--- config.mk ---
export PLATFORM = asap7
export DESIGN_NAME = driver_stream_rx_flat
export DESIGN_NICKNAME = d
export VERILOG_FILES = /design/src/rtl/driver_stream_rx_if.sv /design/src/rtl/driver_stream_rx.sv /design/src/flat_wrapper.sv
export SDC_FILE = /design/constraint.sdc
export NUM_CORES = 1
export LEC_CHECK = 0
export ABC_AREA = 0
export BUFFER_PORTS_ARGS = -buffer_cell BUFx2_ASAP7_75t_R
export CAP_MARGIN = 15
export CORE_ASPECT_RATIO = 1.75
export CORE_MARGIN = 1.2
export CORE_UTILIZATION = 58
export CORNER = TC
export DETAILED_ROUTE_END_ITERATION = 8
export GPL_ROUTABILITY_DRIVEN = 1
export PLACE_DENSITY = 0.9
export REMOVE_ABC_BUFFERS = 1
export SLEW_MARGIN = 20
export SYNTH_ARGS = -nofsm -noshare
export SYNTH_HDL_FRONTEND = slang
export SYNTH_SLANG_ARGS = --single-unit
--- constraint.sdc ---
# times in ps, capacitances in fF
create_clock -name clk_hse -period 310 [get_ports clk_hse]
set_input_delay 62 -clock clk_hse [delete_from_list [all_inputs] [get_ports clk_hse]]
set_output_delay 62 -clock clk_hse [all_outputs]
set_load 10 [all_outputs]
--- src/rtl/driver_stream_rx_if.sv ---
// Decoded-command bundle produced by driver_stream_rx.
//   master : the decoder, drives every field
//   slave  : a consumer (checker, register bank, testbench monitor)
// Fields:
//   rx_cmd_valid   one-cycle strobe, a command was decoded
//   rx_cmd         0 WRTGS, 1 LATGS, 2 WRTFC, 3 LINERESET, 4 FCWRTEN, 7 INVALID
//   rx_data        48-bit shift register at decode, first-received bit in [47]
//   rx_nbits       SCLK rises since the previous decode (saturating 255)
//   rx_fc_err      WRTFC seen without a directly preceding FCWRTEN
//   rx_gs_words    grayscale words in the last segment
//   rx_gclk_count  GCLK rises in the last segment (saturating 2047)
interface driver_stream_rx_if;
  logic        rx_cmd_valid;
  logic [2:0]  rx_cmd;
  logic [47:0] rx_data;
  logic [7:0]  rx_nbits;
  logic        rx_fc_err;
  logic [3:0]  rx_gs_words;
  logic [10:0] rx_gclk_count;

  modport master (
    output rx_cmd_valid, rx_cmd, rx_data, rx_nbits, rx_fc_err, rx_gs_words, rx_gclk_count
  );
  modport slave (
    input  rx_cmd_valid, rx_cmd, rx_data, rx_nbits, rx_fc_err, rx_gs_words, rx_gclk_count
  );
endinterface

--- src/rtl/driver_stream_rx.sv ---
// Receive-side decoder for the LED-driver serial stream (SCLK/LAT/SIN/GCLK).
// Oversamples one SIN lane on clk_hse, rebuilds LAT commands and their 48-bit
// payloads, counts grayscale words per segment and, optionally, GCLK rises.
// Optional feature macro: DRIVER_STREAM_RX_GCLK_MON_EN (GCLK segment monitor).
// Ports:
//   clk_hse      sampling clock
//   nrst         asynchronous active-low reset
//   driver_sclk  observed SCLK (async)
//   driver_gclk  observed GCLK (async, used only with the monitor enabled)
//   driver_lat   observed LAT (async)
//   drivers_sin  observed SIN lanes (async)
//   lane_sel     lane to decode, captured only while no command is in progress
//   rx           decoded-command bundle (driver_stream_rx_if.master)
module driver_stream_rx #(
  parameter int LANES = 30
) (
  input  logic             clk_hse,
  input  logic             nrst,
  input  logic             driver_sclk,
  input  logic             driver_gclk,
  input  logic             driver_lat,
  input  logic [LANES-1:0] drivers_sin,
  input  logic [4:0]       lane_sel,
  driver_stream_rx_if.master rx
);

  localparam logic [2:0] CMD_WRTGS     = 3'd0;
  localparam logic [2:0] CMD_LATGS     = 3'd1;
  localparam logic [2:0] CMD_WRTFC     = 3'd2;
  localparam logic [2:0] CMD_LINERESET = 3'd3;
  localparam logic [2:0] CMD_FCWRTEN   = 3'd4;
  localparam logic [2:0] CMD_INVALID   = 3'd7;

  function automatic logic [7:0] sat_inc8(input logic [7:0] v);
    return (v == 8'hFF) ? v : v + 8'd1;
  endfunction

  function automatic logic [4:0] sat_inc5(input logic [4:0] v);
    return (v == 5'h1F) ? v : v + 5'd1;
  endfunction

  function automatic logic [3:0] sat_inc4(input logic [3:0] v);
    return (v == 4'hF) ? v : v + 4'd1;
  endfunction

  logic        sclk_p0_q, sclk_p1_q, sclk_p2_q;
  logic        lat_p0_q, lat_p1_q, lat_p2_q;
  logic        sin_p0_q, sin_p1_q;
  logic        sin_sel;
  logic [4:0]  lane_q, lane_d;
  logic [47:0] shreg_q, shreg_d, shreg_inc;
  logic [7:0]  nbits_q, nbits_d, nbits_inc;
  logic [4:0]  lat_cnt_q, lat_cnt_d, lat_cnt_inc;
  logic        fc_unlock_q, fc_unlock_d;
  logic [3:0]  gs_cnt_q, gs_cnt_d;
  logic        vld_q, vld_d;
  logic [2:0]  cmd_q, cmd_d, dec_cmd;
  logic [47:0] data_q, data_d;
  logic [7:0]  onb_q, onb_d;
  logic        err_q, err_d;
  logic [3:0]  gsw_q, gsw_d;
  logic        sclk_rise, lat_fall, lat_eff, seg_end;

  // Lane select is applied ahead of the synchronizer so only one SIN bit is synced.
  assign sin_sel = (32'(lane_q) < LANES) ? drivers_sin[lane_q] : 1'b0;

  // Stage p0/p1: 2-FF synchronizers, p2: history flop for edge detect
  always_ff @(posedge clk_hse or negedge nrst) begin
    if (!nrst) begin
      sclk_p0_q <= 1'b0; sclk_p1_q <= 1'b0; sclk_p2_q <= 1'b0;
      lat_p0_q  <= 1'b0; lat_p1_q  <= 1'b0; lat_p2_q  <= 1'b0;
      sin_p0_q  <= 1'b0; sin_p1_q  <= 1'b0;
    end else begin
      sclk_p0_q <= driver_sclk; sclk_p1_q <= sclk_p0_q; sclk_p2_q <= sclk_p1_q;
      lat_p0_q  <= driver_lat;  lat_p1_q  <= lat_p0_q;  lat_p2_q  <= lat_p1_q;
      sin_p0_q  <= sin_sel;     sin_p1_q  <= sin_p0_q;
    end
  end

  assign sclk_rise = sclk_p1_q & ~sclk_p2_q;
  assign lat_fall  = ~lat_p1_q & lat_p2_q;
  // An SCLK rise landing on the LAT-fall sample still counts as a LAT-high bit.
  assign lat_eff   = lat_p1_q | lat_fall;

  // Shift/count results including the current sample, so a same-cycle decode sees them.
  assign shreg_inc   = sclk_rise ? {shreg_q[46:0], sin_p1_q} : shreg_q;
  assign nbits_inc   = sclk_rise ? sat_inc8(nbits_q) : nbits_q;
  assign lat_cnt_inc = (sclk_rise && lat_eff) ? sat_inc5(lat_cnt_q) : lat_cnt_q;

  always_comb begin
    dec_cmd = CMD_INVALID;
    case (lat_cnt_inc)
      5'd1:    dec_cmd = CMD_WRTGS;
      5'd3:    dec_cmd = CMD_LATGS;
      5'd5:    dec_cmd = CMD_WRTFC;
      5'd7:    dec_cmd = CMD_LINERESET;
      5'd15:   dec_cmd = CMD_FCWRTEN;
      default: dec_cmd = CMD_INVALID;
    endcase
  end

  assign seg_end = lat_fall && ((dec_cmd == CMD_LATGS) || (dec_cmd == CMD_LINERESET));

  always_comb begin
    lane_d      = lane_q;
    shreg_d     = shreg_inc;
    nbits_d     = nbits_inc;
    lat_cnt_d   = lat_cnt_inc;
    fc_unlock_d = fc_unlock_q;
    gs_cnt_d    = gs_cnt_q;
    vld_d       = 1'b0;
    cmd_d       = cmd_q;
    data_d      = data_q;
    onb_d       = onb_q;
    err_d       = err_q;
    gsw_d       = gsw_q;
    if ((lat_cnt_q == 5'd0) && (nbits_q == 8'd0)) begin
      lane_d = lane_sel;
    end
    if (lat_fall) begin
      vld_d       = 1'b1;
      cmd_d       = dec_cmd;
      data_d      = shreg_inc;
      onb_d       = nbits_inc;
      err_d       = (dec_cmd == CMD_WRTFC) && !fc_unlock_q;
      fc_unlock_d = (dec_cmd == CMD_FCWRTEN);
      nbits_d     = 8'd0;
      lat_cnt_d   = 5'd0;
      if (dec_cmd == CMD_WRTGS) begin
        gs_cnt_d = sat_inc4(gs_cnt_q);
      end
      if (seg_end) begin
        gsw_d    = sat_inc4(gs_cnt_q);
        gs_cnt_d = 4'd0;
      end
    end
  end

  // Decode/output register stage
  always_ff @(posedge clk_hse or negedge nrst) begin
    if (!nrst) begin
      lane_q      <= '0;
      shreg_q     <= '0;
      nbits_q     <= '0;
      lat_cnt_q   <= '0;
      fc_unlock_q <= 1'b0;
      gs_cnt_q    <= '0;
      vld_q       <= 1'b0;
      cmd_q       <= '0;
      data_q      <= '0;
      onb_q       <= '0;
      err_q       <= 1'b0;
      gsw_q       <= '0;
    end else begin
      lane_q      <= lane_d;
      shreg_q     <= shreg_d;
      nbits_q     <= nbits_d;
      lat_cnt_q   <= lat_cnt_d;
      fc_unlock_q <= fc_unlock_d;
      gs_cnt_q    <= gs_cnt_d;
      vld_q       <= vld_d;
      cmd_q       <= cmd_d;
      data_q      <= data_d;
      onb_q       <= onb_d;
      err_q       <= err_d;
      gsw_q       <= gsw_d;
    end
  end

  assign rx.rx_cmd_valid = vld_q;
  assign rx.rx_cmd       = cmd_q;
  assign rx.rx_data      = data_q;
  assign rx.rx_nbits     = onb_q;
  assign rx.rx_fc_err    = err_q;
  assign rx.rx_gs_words  = gsw_q;

`ifdef DRIVER_STREAM_RX_GCLK_MON_EN
  function automatic logic [10:0] sat_inc11(input logic [10:0] v);
    return (v == 11'h7FF) ? v : v + 11'd1;
  endfunction

  logic        gclk_p0_q, gclk_p1_q, gclk_p2_q;
  logic [10:0] gclk_cnt_q, gclk_cnt_d, gclk_cnt_inc;
  logic [10:0] gclk_out_q, gclk_out_d;

  assign gclk_cnt_inc = (gclk_p1_q & ~gclk_p2_q) ? sat_inc11(gclk_cnt_q) : gclk_cnt_q;

  always_comb begin
    gclk_cnt_d = gclk_cnt_inc;
    gclk_out_d = gclk_out_q;
    if (seg_end) begin
      gclk_out_d = gclk_cnt_inc;
      gclk_cnt_d = 11'd0;
    end
  end

  // GCLK synchronizer and segment counter stage
  always_ff @(posedge clk_hse or negedge nrst) begin
    if (!nrst) begin
      gclk_p0_q  <= 1'b0; gclk_p1_q <= 1'b0; gclk_p2_q <= 1'b0;
      gclk_cnt_q <= '0;
      gclk_out_q <= '0;
    end else begin
      gclk_p0_q  <= driver_gclk; gclk_p1_q <= gclk_p0_q; gclk_p2_q <= gclk_p1_q;
      gclk_cnt_q <= gclk_cnt_d;
      gclk_out_q <= gclk_out_d;
    end
  end

  assign rx.rx_gclk_count = gclk_out_q;
`else
  logic unused_gclk;
  assign unused_gclk      = driver_gclk;
  assign rx.rx_gclk_count = '0;
`endif

endmodule

--- src/flat_wrapper.sv ---
// flat-port wrapper written by rule: the top's interface ports become plain ports
module driver_stream_rx_flat 
#(
  parameter int LANES = 30
)
  (clk_hse, nrst, driver_sclk, driver_gclk, driver_lat, drivers_sin, lane_sel, rx_rx_cmd_valid, rx_rx_cmd, rx_rx_data, rx_rx_nbits, rx_rx_fc_err, rx_rx_gs_words, rx_rx_gclk_count);
  driver_stream_rx_if rx_i ();
  input  logic clk_hse;
  input  logic nrst;
  input  logic driver_sclk;
  input  logic driver_gclk;
  input  logic driver_lat;
  input  logic [LANES-1:0] drivers_sin;
  input  logic [4:0] lane_sel;
  output wire logic [$bits(rx_i.rx_cmd_valid)-1:0] rx_rx_cmd_valid;
  output wire logic [$bits(rx_i.rx_cmd)-1:0] rx_rx_cmd;
  output wire logic [$bits(rx_i.rx_data)-1:0] rx_rx_data;
  output wire logic [$bits(rx_i.rx_nbits)-1:0] rx_rx_nbits;
  output wire logic [$bits(rx_i.rx_fc_err)-1:0] rx_rx_fc_err;
  output wire logic [$bits(rx_i.rx_gs_words)-1:0] rx_rx_gs_words;
  output wire logic [$bits(rx_i.rx_gclk_count)-1:0] rx_rx_gclk_count;
  assign rx_rx_cmd_valid = rx_i.rx_cmd_valid;
  assign rx_rx_cmd = rx_i.rx_cmd;
  assign rx_rx_data = rx_i.rx_data;
  assign rx_rx_nbits = rx_i.rx_nbits;
  assign rx_rx_fc_err = rx_i.rx_fc_err;
  assign rx_rx_gs_words = rx_i.rx_gs_words;
  assign rx_rx_gclk_count = rx_i.rx_gclk_count;
  driver_stream_rx #(.LANES(LANES)) u_core (.clk_hse(clk_hse), .nrst(nrst), .driver_sclk(driver_sclk), .driver_gclk(driver_gclk), .driver_lat(driver_lat), .drivers_sin(drivers_sin), .lane_sel(lane_sel), .rx(rx_i));
endmodule
--- asap7_excerpts/config.mk ---
# From asap7/config.mk (excerpt)
# The design's config.mk overrides what is set with ?=.
export DONT_USE_CELLS          = *x1p*_ASAP7* *xp*_ASAP7*
export DONT_USE_CELLS          += SDF* ICG*
export MIN_ROUTING_LAYER       ?= M2
export MIN_CLK_ROUTING_LAYER   ?= M4
export MAX_ROUTING_LAYER       ?= M7
--- asap7_excerpts/tech.lef ---
# From asap7/lef/asap7_tech_1x_201209.lef (excerpt)
LAYER M1
  TYPE ROUTING ;
  DIRECTION VERTICAL ;
  PITCH 0.036 ;
  WIDTH 0.018 ;
END M1
LAYER M2
  TYPE ROUTING ;
  DIRECTION HORIZONTAL ;
  WIDTH 0.018 ;
  PITCH 0.045 0.036 ;
END M2
LAYER M3
  TYPE ROUTING ;
  DIRECTION VERTICAL ;
  PITCH 0.036 ;
  WIDTH 0.018 ;
END M3
LAYER M4
  TYPE ROUTING ;
  DIRECTION HORIZONTAL ;
  PITCH 0.048 ;
  WIDTH 0.024 ;
END M4
LAYER M5
  TYPE ROUTING ;
  DIRECTION VERTICAL ;
  PITCH 0.048 ;
  WIDTH 0.024 ;
END M5
LAYER M6
  TYPE ROUTING ;
  DIRECTION HORIZONTAL ;
  PITCH 0.064 ;
  WIDTH 0.032 ;
END M6
LAYER M7
  TYPE ROUTING ;
  DIRECTION VERTICAL ;
  PITCH 0.064 ;
  WIDTH 0.032 ;
  TYPE ROUTING ;
  DIRECTION VERTICAL ;
END M7
# From asap7/lef/asap7sc7p5t_28_R_1x_220121a.lef (excerpt)
SITE asap7sc7p5t
  CLASS CORE ;
  SIZE 0.054 BY 0.270 ;
END asap7sc7p5t
--- asap7_excerpts/setRC.tcl ---
# From asap7/setRC.tcl (excerpt)
# kohm/um and fF/um, for estimates until the routed wires are extracted.
set_layer_rc -layer M2 -resistance 4.62311E-02 -capacitance 1.84542E-01
set_layer_rc -layer M3 -resistance 3.63251E-02 -capacitance 1.53955E-01
set_layer_rc -layer M4 -resistance 2.03083E-02 -capacitance 1.89434E-01
set_layer_rc -layer M5 -resistance 1.93005E-02 -capacitance 1.71593E-01
set_layer_rc -layer M6 -resistance 1.18619E-02 -capacitance 1.76146E-01
set_layer_rc -layer M7 -resistance 1.25311E-02 -capacitance 1.47030E-01
set_wire_rc -signal -resistance 3.23151E-02 -capacitance 1.73323E-01
set_wire_rc -clock -resistance 5.13971E-02 -capacitance 1.44549E-01
--- asap7_excerpts/cells.lib ---
/* Parts of the Liberty data used for synthesis and timing (excerpt, values as in the source).
   Cells: for some kinds of gate, the type with the most instances after synthesis of run 1. It also
   covers part of the worst setup path after layout of run 1. Delay tables are given for some arcs
   of that path. Where several tables fit an arc's edges, the slowest sets its delay; tables that
   set no delay on this path are left out. All files have the units and conditions of the first.
   Everything else is left out. */
/* asap7/lib/NLDM/asap7sc7p5t_AO_RVT_TT_nldm_211120.lib.gz */
library (asap7sc7p5t_AO_RVT_TT_nldm_211120) {
  delay_model : table_lookup;
  capacitive_load_unit (1,ff);
  leakage_power_unit : "1pW";
  time_unit : "1ps";
  voltage_unit : "1V";
  nom_temperature : 25;
  nom_voltage : 0.7;
  operating_conditions (PVT_0P7V_25C) {
    process : 1;
    temperature : 25;
    voltage : 0.7;
  }
  lu_table_template (delay_template_7x7_x1) {
    variable_1 : input_net_transition;
    variable_2 : total_output_net_capacitance;
  }
  cell (AO21x1_ASAP7_75t_R) {
    area : 0.08748;
    leakage_power () {
      value : 121.333;
    }
    pin (Y) {
      direction : output;
      function : "(A1 * A2) + (B)";
    }
    pin (A1) {
      direction : input;
      capacitance : 0.556025;
    }
    pin (A2) {
      direction : input;
      capacitance : 0.57002;
    }
    pin (B) {
      direction : input;
      capacitance : 0.570737;
    }
  }
  cell (AOI21x1_ASAP7_75t_R) {
    area : 0.11664;
    pin (Y) {
      direction : output;
      function : "(!A1 * !B) + (!A2 * !B)";
      timing () {
        related_pin : "B";
        timing_sense : negative_unate;
        timing_type : combinational;
        when : "(A1 * !A2)";
        cell_fall (delay_template_7x7_x1) {
          index_1 ("5, 10, 20, 40, 80, 160, 320");
          index_2 ("0.36, 0.72, 1.44, 2.88, 5.76, 11.52, 23.04");
          values ( \
            "5.66255, 6.61559, 8.50153, 12.1318, 19.261, 33.4237, 61.4772", \
            "7.20458, 8.33107, 10.2108, 13.9394, 21.1245, 35.29, 63.1798", \
            "9.29622, 10.8268, 13.32, 17.3159, 24.5138, 38.6495, 66.651", \
            "12.1319, 14.1958, 17.6991, 23.159, 31.7754, 45.9512, 73.7929", \
            "15.9794, 18.7919, 23.5678, 31.1132, 42.687, 60.04, 88.3349", \
            "21.3126, 25.0905, 31.4873, 41.7535, 57.5629, 81.4215, 116.768", \
            "28.3117, 33.3363, 41.7719, 55.6859, 77.2908, 110.072, 158.361" \
          );
        }
      }
    }
    pin (A1) {
      direction : input;
      capacitance : 1.11252;
    }
    pin (A2) {
      direction : input;
      capacitance : 0.963289;
    }
    pin (B) {
      direction : input;
      capacitance : 1.13437;
    }
  }
}
/* asap7/lib/NLDM/asap7sc7p5t_INVBUF_RVT_TT_nldm_220122.lib.gz */
library (asap7sc7p5t_INVBUF_RVT_TT_nldm_211120) {
  cell (BUFx2_ASAP7_75t_R) {
    area : 0.0729;
    leakage_power () {
      value : 136.426;
    }
    pin (Y) {
      direction : output;
      function : "A";
    }
    pin (A) {
      direction : input;
      capacitance : 0.534279;
    }
  }
  cell (INVx1_ASAP7_75t_R) {
    area : 0.04374;
    leakage_power () {
      value : 51.1588;
    }
    pin (Y) {
      direction : output;
      function : "!A";
    }
    pin (A) {
      direction : input;
      capacitance : 0.619928;
    }
  }
}
/* asap7/lib/NLDM/asap7sc7p5t_SEQ_RVT_TT_nldm_220123.lib */
library (asap7sc7p5t_SEQ_RVT_TT_nldm_220123) {
  lu_table_template (delay_template_7x7) {
    variable_1 : input_net_transition;
    variable_2 : total_output_net_capacitance;
  }
  cell (DFFASRHQNx1_ASAP7_75t_R) {
    area : 0.37908;
    leakage_power () {
      value : 288.555;
    }
    pin (QN) {
      direction : output;
      function : "IQN";
      timing () {
        related_pin : "CLK";
        timing_sense : non_unate;
        timing_type : rising_edge;
        cell_fall (delay_template_7x7) {
          index_1 ("5, 10, 20, 40, 80, 160, 320");
          index_2 ("0.72, 1.44, 2.88, 5.76, 11.52, 23.04, 46.08");
          values ( \
            "52.3163, 58.133, 67.2161, 80.6453, 102.26, 141.037, 216.121", \
            "54.0278, 59.8579, 68.9454, 82.3745, 103.994, 142.767, 217.848", \
            "57.3852, 63.2169, 72.3062, 85.7377, 107.359, 146.133, 221.215", \
            "63.0432, 68.8819, 77.9739, 91.4094, 113.046, 151.79, 226.828", \
            "71.2421, 77.1001, 86.1947, 99.6339, 121.274, 160.028, 235.072", \
            "82.509, 88.3227, 97.4044, 110.844, 132.466, 171.227, 246.26", \
            "97.6352, 103.419, 112.47, 125.896, 147.549, 186.348, 261.403" \
          );
        }
      }
    }
    pin (CLK) {
      direction : input;
      capacitance : 0.462899;
    }
    pin (D) {
      direction : input;
      capacitance : 0.561679;
    }
    pin (RESETN) {
      direction : input;
      capacitance : 0.73979;
    }
    pin (SETN) {
      direction : input;
      capacitance : 1.07945;
    }
    ff (IQN,IQNN) {
      clear : "!SETN";
      clocked_on : "CLK";
      next_state : "!D";
      preset : "!RESETN";
    }
  }
}
/* asap7/lib/NLDM/asap7sc7p5t_SIMPLE_RVT_TT_nldm_211120.lib.gz */
library (asap7sc7p5t_SIMPLE_RVT_TT_nldm_211120) {
  lu_table_template (delay_template_7x7_x1) {
    variable_1 : input_net_transition;
    variable_2 : total_output_net_capacitance;
  }
  cell (AND2x2_ASAP7_75t_R) {
    area : 0.08748;
    leakage_power () {
      value : 149.786;
    }
    pin (Y) {
      direction : output;
      function : "(A * B)";
    }
    pin (A) {
      direction : input;
      capacitance : 0.483326;
    }
    pin (B) {
      direction : input;
      capacitance : 0.526322;
    }
  }
  cell (AND3x1_ASAP7_75t_R) {
    area : 0.08748;
    pin (Y) {
      direction : output;
      function : "(A * B * C)";
      timing () {
        related_pin : "B";
        timing_sense : positive_unate;
        timing_type : combinational;
        cell_rise (delay_template_7x7_x1) {
          index_1 ("5, 10, 20, 40, 80, 160, 320");
          index_2 ("0.72, 1.44, 2.88, 5.76, 11.52, 23.04, 46.08");
          values ( \
            "22.9573, 26.7061, 33.1734, 44.982, 67.8443, 113.285, 204.001", \
            "24.1001, 27.8392, 34.2918, 46.1185, 68.9829, 114.424, 205.138", \
            "26.3619, 30.0796, 36.5231, 48.3377, 71.2109, 116.645, 207.375", \
            "30.2558, 34.1009, 40.6426, 52.5282, 75.4107, 120.863, 211.598", \
            "36.0929, 39.9638, 46.6283, 58.6928, 81.8073, 127.282, 218.033", \
            "44.0733, 48.1499, 54.9234, 67.0659, 90.2441, 136.11, 226.82", \
            "55.2132, 59.7234, 66.812, 79.244, 102.313, 148.075, 239.221" \
          );
        }
      }
    }
    pin (A) {
      direction : input;
      capacitance : 0.589755;
    }
    pin (B) {
      direction : input;
      capacitance : 0.553015;
    }
    pin (C) {
      direction : input;
      capacitance : 0.55229;
    }
  }
}
The excerpt's cells in the synthesized netlist of run 1 --
Cells by type:
- DFFASRHQNx1 | number 144, total area 54.588 um^2
- INVx1 | number 106, total area 4.636 um^2
- AO21x1 | number 67, total area 5.861 um^2
- AND2x2 | number 62, total area 5.424 um^2
- AND3x1 | number 59, total area 5.161 um^2
- AOI21x1 | number 52, total area 6.065 um^2
- BUFx2 | number 40, total area 2.916 um^2
- types not in the excerpt (27) | number 133, total area 13.822 um^2
- total | number 663, total area 98.473 um^2

Cell delays on the worst setup path of the routed design of run 1 --
Loads are pin plus wire capacitance. Wire resistance can move a delay away from a plain table lookup.
Launch: path kind reg2reg, launch clock arrival 85.6 ps
Arcs:
- DFFASRHQNx1 | pins CLK->QN, transitions rise->fall, input wire delay 0.0 ps, input slew 17.3 ps, fanout 5, output load 4.67 fF, cell delay 79.6 ps, output arrival 165.2 ps
- INVx3 | pins A->Y, transitions fall->rise, input wire delay 0.4 ps, input slew 52.4 ps, fanout 14, output load 11.32 fF, cell delay 34.4 ps, output arrival 200.0 ps
- BUFx3 | pins A->Y, transitions rise->rise, input wire delay 1.9 ps, input slew 46.7 ps, fanout 40, output load 27.68 fF, cell delay 53.7 ps, output arrival 255.5 ps
- AND3x1 | pins B->Y, transitions rise->rise, input wire delay 17.9 ps, input slew 108.4 ps, fanout 1, output load 1.29 fF, cell delay 42.0 ps, output arrival 315.5 ps
- AOI21x1 | pins B->Y, transitions rise->fall, input wire delay 0.1 ps, input slew 19.5 ps, fanout 2, output load 1.63 fF, cell delay 13.6 ps, output arrival 329.2 ps
- AO21x1 | pins A1->Y, transitions fall->fall, input wire delay 0.1 ps, input slew 25.3 ps, fanout 1, output load 0.72 fF, cell delay 25.9 ps, output arrival 355.2 ps
At the end point: data arrival time 355.2 ps, required time 384.9 ps, setup slack 29.6 ps

==> out/qor.csv, run 1 <==
metric,value,unit
status,completed,
total global-route track usage,8.86,%
synthesized area per cell,0.149,um^2
first drt pass iteration count,3,
Worst-Margin Slew,168,ps
I/O pin count,116,
crit path capture type,register,
Die W,12.2,um
Final GP Congestion,0.536,
crit path DAT,355,ps
grt ovf,0,
skew final,7.21,ps
Synth area leader,DFFASRHQNx1,
Reg2Reg Depth,5,
first-pass GRT wire length,2830,um
Top Metal Used,M5,
crit path launch type,register,
Cell Pwr Density,15500,mW/mm^2
CTS tree,built,
largest net degree at the start of global routing,87,
Cells after DPL,1013,
vias in the first global route,6174,
Final Cycle Share,90.4,%
clock buffer depth,2,
synth warn,1,
FF+latch area,54.6,um^2
Root Driver,BUFx4,
Die Area,241,um^2
M4 wire length,179,um
post-synth top area share,55.4,%
Final min period,280,ps
Multi-input gate area,35.5,um^2
Leakage Power,79.0,nW
synth unique cells,34,
Setup CP Type,register to register,
htree depth,4,
initial DRC count,223,
"Seq/Total Area, Yosys",55.4,%
nets,953,
synth top area cells,"DFFASRHQNx1, AOI21x1, AO21x1",
Die H,19.6,um
P&R area growth vs syn,21.7,%
Post-Route WL,1710,um
crit-path max FO,40,
Hold Fails Final Rpt,0,
register bit total from synthesis,144,
ys async rst share,100,%
final setup fails,0,
Avg Vias per Cell,6.20,
cell with the most instances after synthesis,DFFASRHQNx1,
Slew Limit Headroom,47.6,%
unrepaired setup endpoints after global routing,false,
WL/cell,1.63,um
std cell rows,63,
# DRC,0,
clock latency at the later pin of the worst-skew pair,86,ps
f_max,3.57,GHz
filler instances,796,
Synth Flop Type,DFFASRHQNx1,
M3 routed WL,969,um
port bufs,103,
"antenna viol nets, final",0,
DP Wirelength,1260,um
final worst slack,29.6,ps
worst ir drop on vdd,8.05,mV
M2 Routed Length,503,um
type of the worst min-delay path,input port to register,
most common library cells after synthesis,"DFFASRHQNx1, INVx1, AO21x1",
share of layout cells above drive strength 1,28.6,%
max_cap viols,0,
Antenna Cells,0,
Required @ worst endpoint,385,ps
max-slew violations,0,
core area,166,um^2
"CTS clk-pin slew, worst paths",17,ps
vias,6507,
Place WS,33.7,ps
Mapped Cells,663,
Synth Cell Area,98.5,um^2
Post-CTS Setup Bufs,0,
fin cells,1050,
hold path depth,3,
initial core utilization,59.2,%
Num CTS Buffers,17,
number of clock sinks,144,
sequential cells by signal (all words and copies together) (netlist names), 3 cells and up:
name,count
u_core.lane_q,5
u_core.lat_cnt_q,5
u_core.rx.rx_data,48
u_core.nbits_q,8
u_core.rx.rx_gs_words,4
u_core.shreg_q,48
u_core.gs_cnt_q,4
u_core.rx.rx_cmd,3
u_core.rx.rx_nbits,8
path summary, 6_finish.rpt:
check | slack, ps | endpoint | from
min in group asynchronous | 13 | u_core.lat_p1_q | nrst
setup / recovery | 30 | u_core.rx.rx_data[14] | u_core.sclk_p1_q
hold reg to reg | 46 | u_core.sclk_p1_q | u_core.sclk_p0_q
hold / removal | 7 | u_core.lane_q[2] | lane_sel[2]
setup reg to reg | 30 | u_core.rx.rx_data[14] | u_core.sclk_p1_q
max in group asynchronous | 220 | u_core.rx.rx_data[13] | nrst
cells by family (layout without fill, tap and decap cells):
kind of cell,Yosys count,after routing,synth area share [%]
compound gates,161,161,17.2
buf+inv,154,262,8.42
other cells,2,155,0.0888
xor+xnor,2,2,0.326
simple gates,200,200,18.5
flops,144,144,55.4
stage by stage:
step                      hold WS (ps)  util (%)  power, mW  instance area (um^2)  setup TNS, ps
after detailed placement          47.4      68.8       1.38                   114              0
after global placement            46.7      68.8       1.37                   114              0
after global routing              2.50      72.1       1.91                   120              0
final                             7.32      72.1       1.86                   120              0
after floorplan                   40.8         -       1.25                   102         -26998
after CTS                         7.28      72.1       1.86                   120              0
worst max-delay path: stages (launching register included):
cell and delay [ps]:
DFFASRHQNx1 80, INVx3 34, BUFx3 54, AND3x1 42, AOI21x1 14, AO21x1 26
placed cells by master, fill, tap and decap left out, drive strengths merged:
master	count
AO21	68
OAI21	3
OA31	1
AOI22	2
AND5	3
BUF	143
OR2	4
NAND2	29
AND4	9
NOR2	8
NAND3	1
AND3	59
TIEHI	144
AOI211	1
DFFASRHQN	144
OR4	6
AOI21	52
AND2	63
INV	118
OR5	3
TIELO	11
AO31	1
OA211	21
CKINVDC	1
XNOR2	2
OA21	12
OR3	15
routing by layer:
layer	vias to the layer above	GRT usage (%)
M7	-	0
M6	0	0
M5	0	2.80
M4	70	3.68
M3	397	20.2
M2	3543	16.2
M1	2497	-
layout make-up:
class                      instances  share of cell area (%)
clock buffer                      19                    3.13
clock inverter                    11                    1.01
inverter                         108                    4.01
multi-input combinational        363                    29.6
sequential                       144                    45.5
tap                              126                    3.06
tie                              155                    5.66
timing repair buffer             124                    7.98
repair_timing:
| item | CTS | global route |
|---|---|---|
| hold endpoints to repair | 14 | 0 |
| resized for setup | 0 | 0 |
| hold buffers | 7 | 0 |
power breakdown:
| group | switching [mW] | total [mW] | internal [mW] | leakage [nW] |
|---|---|---|---|---|
| Combinational | 0.419 | 0.657 | 0.238 | 46.3 |
| Clock | 0.222 | 0.489 | 0.267 | 6.77 |
| Sequential | 0.0740 | 0.711 | 0.637 | 26.0 |
Power figures use the tool's default switching activity.
==> run 2, diff against run 1 <==
clock period = 290 ps   (was 310 ps; I/O delays follow)
==> run 2 against run 1 <==
  * Core utilization rose by 0.73 points
  * Sequential cell count did not move
  * Non-clock buffer count rose by 6
  * Clock-buffer cell count rose by 1
  * Critical endpoint is now u_core.rx.rx_gs_words[2]
  * Largest cell class unchanged
  * Largest power group unchanged
==> out/qor.csv, run 2 (synthesis gave the netlist of run 1 again) <==
metric,value,unit,change
Die Area,241,um^2,unchanged
clock latency at the later pin of the worst-skew pair,85,ps,about the same
FF-to-FF Start,u_core.lat_p1_q,,
CTS tree,built,,
WL/cell,1.66,um,+1.8%
most frequent cells in the layout,"DFFASRHQNx1, TIEHIx1, BUFx2",,
Post-CTS Setup Bufs,0,,unchanged
crit path launch type,register,,
Required @ worst endpoint,366,ps,-19 ps
initial DRC count,152,,-32%
Num CTS Buffers,17,,unchanged
Post-Route WL,1760,um,+2.6%
CP cell instances,"AND2x4, OR4x2, AND5x2, OA211x2, AO21x2",,
core area,166,um^2,unchanged
unrepaired setup endpoints after global routing,false,,
port bufs,103,,unchanged
total global-route track usage,9.09,%,+0.24 points
Die H,19.6,um,unchanged
hold slack,4.09,ps,-3.22 ps
vias in the first global route,6278,,+1.7%
"Power, Total",2.02,mW,+8.5%
skew final,6.48,ps,-0.738 ps
worst r2r dst,u_core.rx.rx_gs_words[2],,
Top Metal Used,M5,,
I/O pin count,116,,unchanged
worst ir drop on vdd,8.79,mV,+9.2%
DP Wirelength,1280,um,+2.3%
status,completed,,
Setup CP Type,register to register,,
f_max,3.62,GHz,+1.5%
Antenna Cells,0,,unchanged
setup TNS,0,ps,unchanged
std cell rows,63,,unchanged
Buf/Inv on CP,0,,-2
"CTS clk-pin slew, worst paths",18,ps,about the same
grt ovf,0,,unchanged
max-slew violations,0,,unchanged
Die W,12.2,um,unchanged
Hold Fails Final Rpt,0,,unchanged
first drt pass iteration count,2,,-1
clock buffer depth,2,,unchanged
hold path depth,3,,unchanged
filler instances,774,,-2.8%
design area,121,um^2,+1.0%
Final min period,276,ps,-4.26 ps
Post-Route Utilization,72.8,%,+0.73 points
Final GP Congestion,0.534,,-0.43%
# DRC,0,,unchanged
reg2reg setup slack,14,ps,-16 ps
placed inst area,115,um^2,+0.46%
vias,6606,,+1.5%
Avg Vias per Cell,6.24,,+0.75%
number of clock sinks,144,,unchanged
Root Driver,BUFx4,,
Cell Pwr Density,16600,mW/mm^2,+7.4%
M2 Routed Length,525,um,+4.4%
Worst-Margin Slew,126,ps,-41.4 ps
final setup fails,0,,unchanged
"antenna viol nets, final",0,,unchanged
Reg2Reg Depth,5,,unchanged
Hold Startpoint,lane_sel[1],,
critical path's slowest cell,DFFASRHQNx1,,
first-pass GRT wire length,2890,um,+2.2%
crit-path max FO,6,,-85%
largest net degree at the start of global routing,64,,-26%
Slew Limit Headroom,60.5,%,+13 points
Max stage delay on crit path,76,ps,-4 ps
Final Cycle Share,95.2,%,+4.8 points
M3 routed WL,988,um,+2.0%
crit path capture type,register,,
max_cap viols,0,,unchanged
Leakage Power,80.1,nW,+1.4%
share of layout cells above drive strength 1,29.2,%,+0.61 points
initial core utilization,59.2,%,unchanged
crit path DAT,352,ps,-3 ps
htree depth,4,,unchanged
WHS Endpoint,u_core.lane_q[1],,
"delay-heaviest family, CP",simple AND/OR/NAND/NOR gates,,
P&R area growth vs syn,23.0,%,
nets,959,,+0.63%
M4 wire length,178,um,-0.56%
type of the worst min-delay path,input port to register,,
[run 2: timing repair]
action | CTS | global route
resized for setup | 0 | 0
hold buffers | 6 | 1
endpoints found under the hold margin | 34 | 3
[run 2: stage by stage]
step | setup WS [ps] | cells
6_report | 13.9 | 1058
5_1_grt | 9.58 | 1058
4_1_cts | 16.4 | 1057
3_5_place_dp | 20.5 | 1019
3_3_place_gp | 22.2 | 1019
2_1_floorplan | -364 | 770
[run 2: report_power, final]
group	switching [mW]	internal, mW
clock	0.252	0.294
combinational	0.451	0.259
sequential	0.0782	0.681
[run 2: how the worst max path moves through the flow]
stage                          startpoint                        to  slack (ps)  depth (start not counted)
final                     u_core.lat_p1_q  u_core.rx.rx_gs_words[2]          14                          5
after global routing      u_core.lat_p1_q  u_core.rx.rx_gs_words[2]          10                          5
after floorplan           u_core.lat_p1_q  u_core.rx.rx_gs_words[2]        -364                          5
after CTS                 u_core.lat_p1_q  u_core.rx.rx_gs_words[2]          16                          5
after global placement    u_core.lat_p1_q        u_core.gs_cnt_q[2]          22                          5
after detailed placement  u_core.lat_p1_q        u_core.gs_cnt_q[2]          21                          5
[run 2: tightest hold or removal path, stage by stage]
cell	delay (ps)
BUFx2	15
AND3x1	14
AO21x1	17
[run 2: per-layer routing]
| metal | up-vias | global-route usage, % |
|---|---|---|
| M1 | 2511 | - |
| M2 | 3625 | 16.8 |
| M3 | 399 | 20.9 |
| M4 | 71 | 3.45 |
| M5 | 0 | 2.79 |
| M6 | 0 | 0 |
| M7 | - | 0 |
[run 2: layout make-up]
class	count	area [um^2]	area share [%]
sequential	144	54.6	45.1
timing repair buffer	130	10.1	8.33
clock buffer	20	3.82	3.15
tap	126	3.67	3.03
inverter	108	4.81	3.97
tie	155	6.78	5.60
clock inverter	12	1.82	1.51
multi-input combinational	363	35.5	29.3
==> run 3, diff against run 2 <==
CORE_UTILIZATION = 41   (was 58)
PLACE_DENSITY = 0.7   (was 0.9)
==> run 3 against run 2 <==
  * Sequential cell count unchanged
  * Critical path depth up 1
  * Clock-buffer cell count up 9
  * Clock skew down 0.23 ps
  * Cell area up 0.90%
  * Worst hold slack better by 2.9 ps
  * Power up 0.77%
  * Via count down 2.3%
  * First-iteration DRC count down 32%
  * Sequential share of layout area down 0.40 points
  * Cell count up 2.9%
  * Clock power up 3%
==> out/qor.csv, run 3 (synthesis gave the netlist of run 1 again) <==
metric,value,unit,change
Leakage Power,81.4,nW,+1.6%
DP Wirelength,1340,um,+4.5%
clock latency at the later pin of the worst-skew pair,86,ps,about the same
Num CTS Buffers,17,,unchanged
final setup fails,0,,unchanged
hold path depth,3,,unchanged
port bufs,103,,unchanged
Final Cycle Share,97.3,%,+2.1 points
crit path DAT,348,ps,-5 ps
grt ovf,0,,unchanged
Seq pwr share,37.4,%,-0.3 points
# DRC,0,,unchanged
clock share of power,27.8,%,+0.7 points
nets,967,,+0.83%
P&R area growth vs syn,24.1,%,
max-slew violations,0,,unchanged
M2 Routed Length,601,um,+14%
CP cell instances,"INVx3, BUFx3, NAND2x1, BUFx10, AOI21x1, AO21x1",,
I/O pin count,116,,unchanged
critical path's slowest cell,DFFASRHQNx1,,
worst ir drop on vdd,4.21,mV,-52%
std cell rows,75,,+19%
largest net degree at the start of global routing,58,,-9.4%
"delay-heaviest family, CP",buffers and inverters,,
setup TNS,0,ps,unchanged
f_max,3.54,GHz,-2.2%
initial DRC count,104,,-32%
Post-Route WL,1820,um,+3.5%
share of layout cells above drive strength 1,29.7,%,+0.53 points
crit path capture type,register,,
vias,6454,,-2.3%
Sw Pwr,0.736,mW,-5.8%
"antenna viol nets, final",0,,unchanged
htree depth,4,,unchanged
Worst-Margin Slew,94.9,ps,-31.4 ps
WL/cell,1.67,um,+0.58%
max_cap viols,0,,unchanged
filler instances,1276,,+65%
unrepaired setup endpoints after global routing,false,,
first-pass GRT wire length,2970,um,+2.8%
Comb pwr share,34.8,%,-0.5 points
"CTS clk-pin slew, worst paths",15,ps,-3 ps
crit-path max FO,41,,+35
core area,236,um^2,+42%
Final min period,282,ps,+6.11 ps
reg2reg setup slack,8,ps,-6 ps
status,completed,,
Hold Fails Final Rpt,0,,unchanged
vias in the first global route,6200,,-1.2%
switching share of power,36.2,%,-2.5 points
Max stage delay on crit path,80,ps,+4 ps
FF-to-FF Start,u_core.sclk_p1_q,,
crit path launch type,register,,
internal power,1.29,mW,+4.9%
Post-CTS Setup Bufs,0,,unchanged
final worst slack,7.77,ps,-6.11 ps
Cell Pwr Density,16600,mW/mm^2,-0.13%
Reg2Reg Depth,6,,+1
Required @ worst endpoint,356,ps,-11 ps
Avg Vias per Cell,5.93,,-5.1%
first drt pass iteration count,3,,+1
Die H,22.9,um,+17%
most frequent cells in the layout,"DFFASRHQNx1, TIEHIx1, BUFx2",,
clock buffer depth,2,,unchanged
Die Area,323,um^2,+34%
CTS tree,built,,
Setup CP Type,register to register,,
Place WS,4.40,ps,-16.1 ps
M4 wire length,158,um,-11%
initial core utilization,41.7,%,-18 points
Slew Limit Headroom,70.3,%,+9.8 points
total global-route track usage,7.14,%,-2.0 points
Die W,14.1,um,+15%
Hold Startpoint,driver_lat,,
Antenna Cells,0,,unchanged
Root Driver,BUFx4,,
Buf/Inv on CP,3,,+3
skew final,6.25,ps,-0.228 ps
M3 routed WL,1000,um,+1.6%
number of clock sinks,144,,unchanged
WHS Endpoint,u_core.lat_p0_q,,
Final GP Congestion,0.526,,-1.4%
type of the worst min-delay path,input port to register,,
worst r2r dst,u_core.rx.rx_data[42],,
==> run 3: cell types whose count changed in the layout (fill, tap and decap cells not counted) <==
cell / change
BUFx2: +9
BUFx3: -1
BUFx4f: +1
BUFx6f: +2
BUFx8: +6
CKINVDCx5p33: -3
INVx3: -1
INVx4: -3
INVx5: -1
INVx6: -2
==> run 3: layer usage <==
layer	track usage, %	part of all wire [%]	vias to the layer above
M1	-	-	2526
M2	13.5	33	3574
M3	15.6	55	297
M4	3.05	8.7	57
M5	2.60	3.0	0
M6	0	0	0
M7	0	0	-
==> run 3: repair_timing <==
item | in CTS | in global routing
hold buffers | 8 | 5
hold endpoints to repair | 27 | 6
resized for setup | 0 | 3
endpoints found under the setup margin | 0 | 40
==> run 3: per-stage QoR <==
stage	cells	hold WS (ps)	area, um^2	util [%]	power (mW)
floorplan	770	36.8	102	-	1.34
global placement	1045	46.9	116	49.1	1.47
detailed placement	1045	46.9	116	49.1	1.48
CTS	1084	0.238	122	51.5	2.05
global route	1089	0.958	122	51.7	2.10
finish	1089	6.98	122	51.7	2.03
==> run 3: worst max path at each step <==
stage / endpoint / cells after the start / from
2_1_floorplan: u_core.rx.rx_gs_words[2] / 5 / u_core.lat_p1_q
3_3_place_gp: u_core.rx.rx_data[43] / 5 / u_core.sclk_p2_q
3_5_place_dp: u_core.rx.rx_data[19] / 5 / u_core.sclk_p2_q
4_1_cts: u_core.rx.rx_data[22] / 5 / u_core.sclk_p2_q
5_1_grt: u_core.rx.rx_data[20] / 6 / u_core.sclk_p1_q
6_report: u_core.rx.rx_data[42] / 6 / u_core.sclk_p1_q
==> run 3: power groups by stage <==
stage	logic (mW)	clock network (mW)	registers [mW]
finish	0.708	0.564	0.759
global route	0.741	0.594	0.766
CTS	0.713	0.574	0.760
detailed placement	0.709	0	0.771
global placement	0.705	0	0.770
floorplan	0.554	0	0.782
==> run 3: worst min-delay path, cell delays in order <==
cell	delay, ps
BUFx2	15
BUFx2	17
BUFx2	17
==> run 3: area by class of cell <==
| class | count | area [um^2] | area share [%] |
|---|---|---|---|
| timing repair buffer | 138 | 10.8 | 8.88 |
| multi-input combinational | 363 | 35.5 | 29.1 |
| inverter | 108 | 4.81 | 3.94 |
| clock inverter | 2 | 0.190 | 0.155 |
| sequential | 144 | 54.6 | 44.7 |
| tie | 155 | 6.78 | 5.55 |
| tap | 150 | 4.37 | 3.58 |
| clock buffer | 29 | 5.09 | 4.16 |
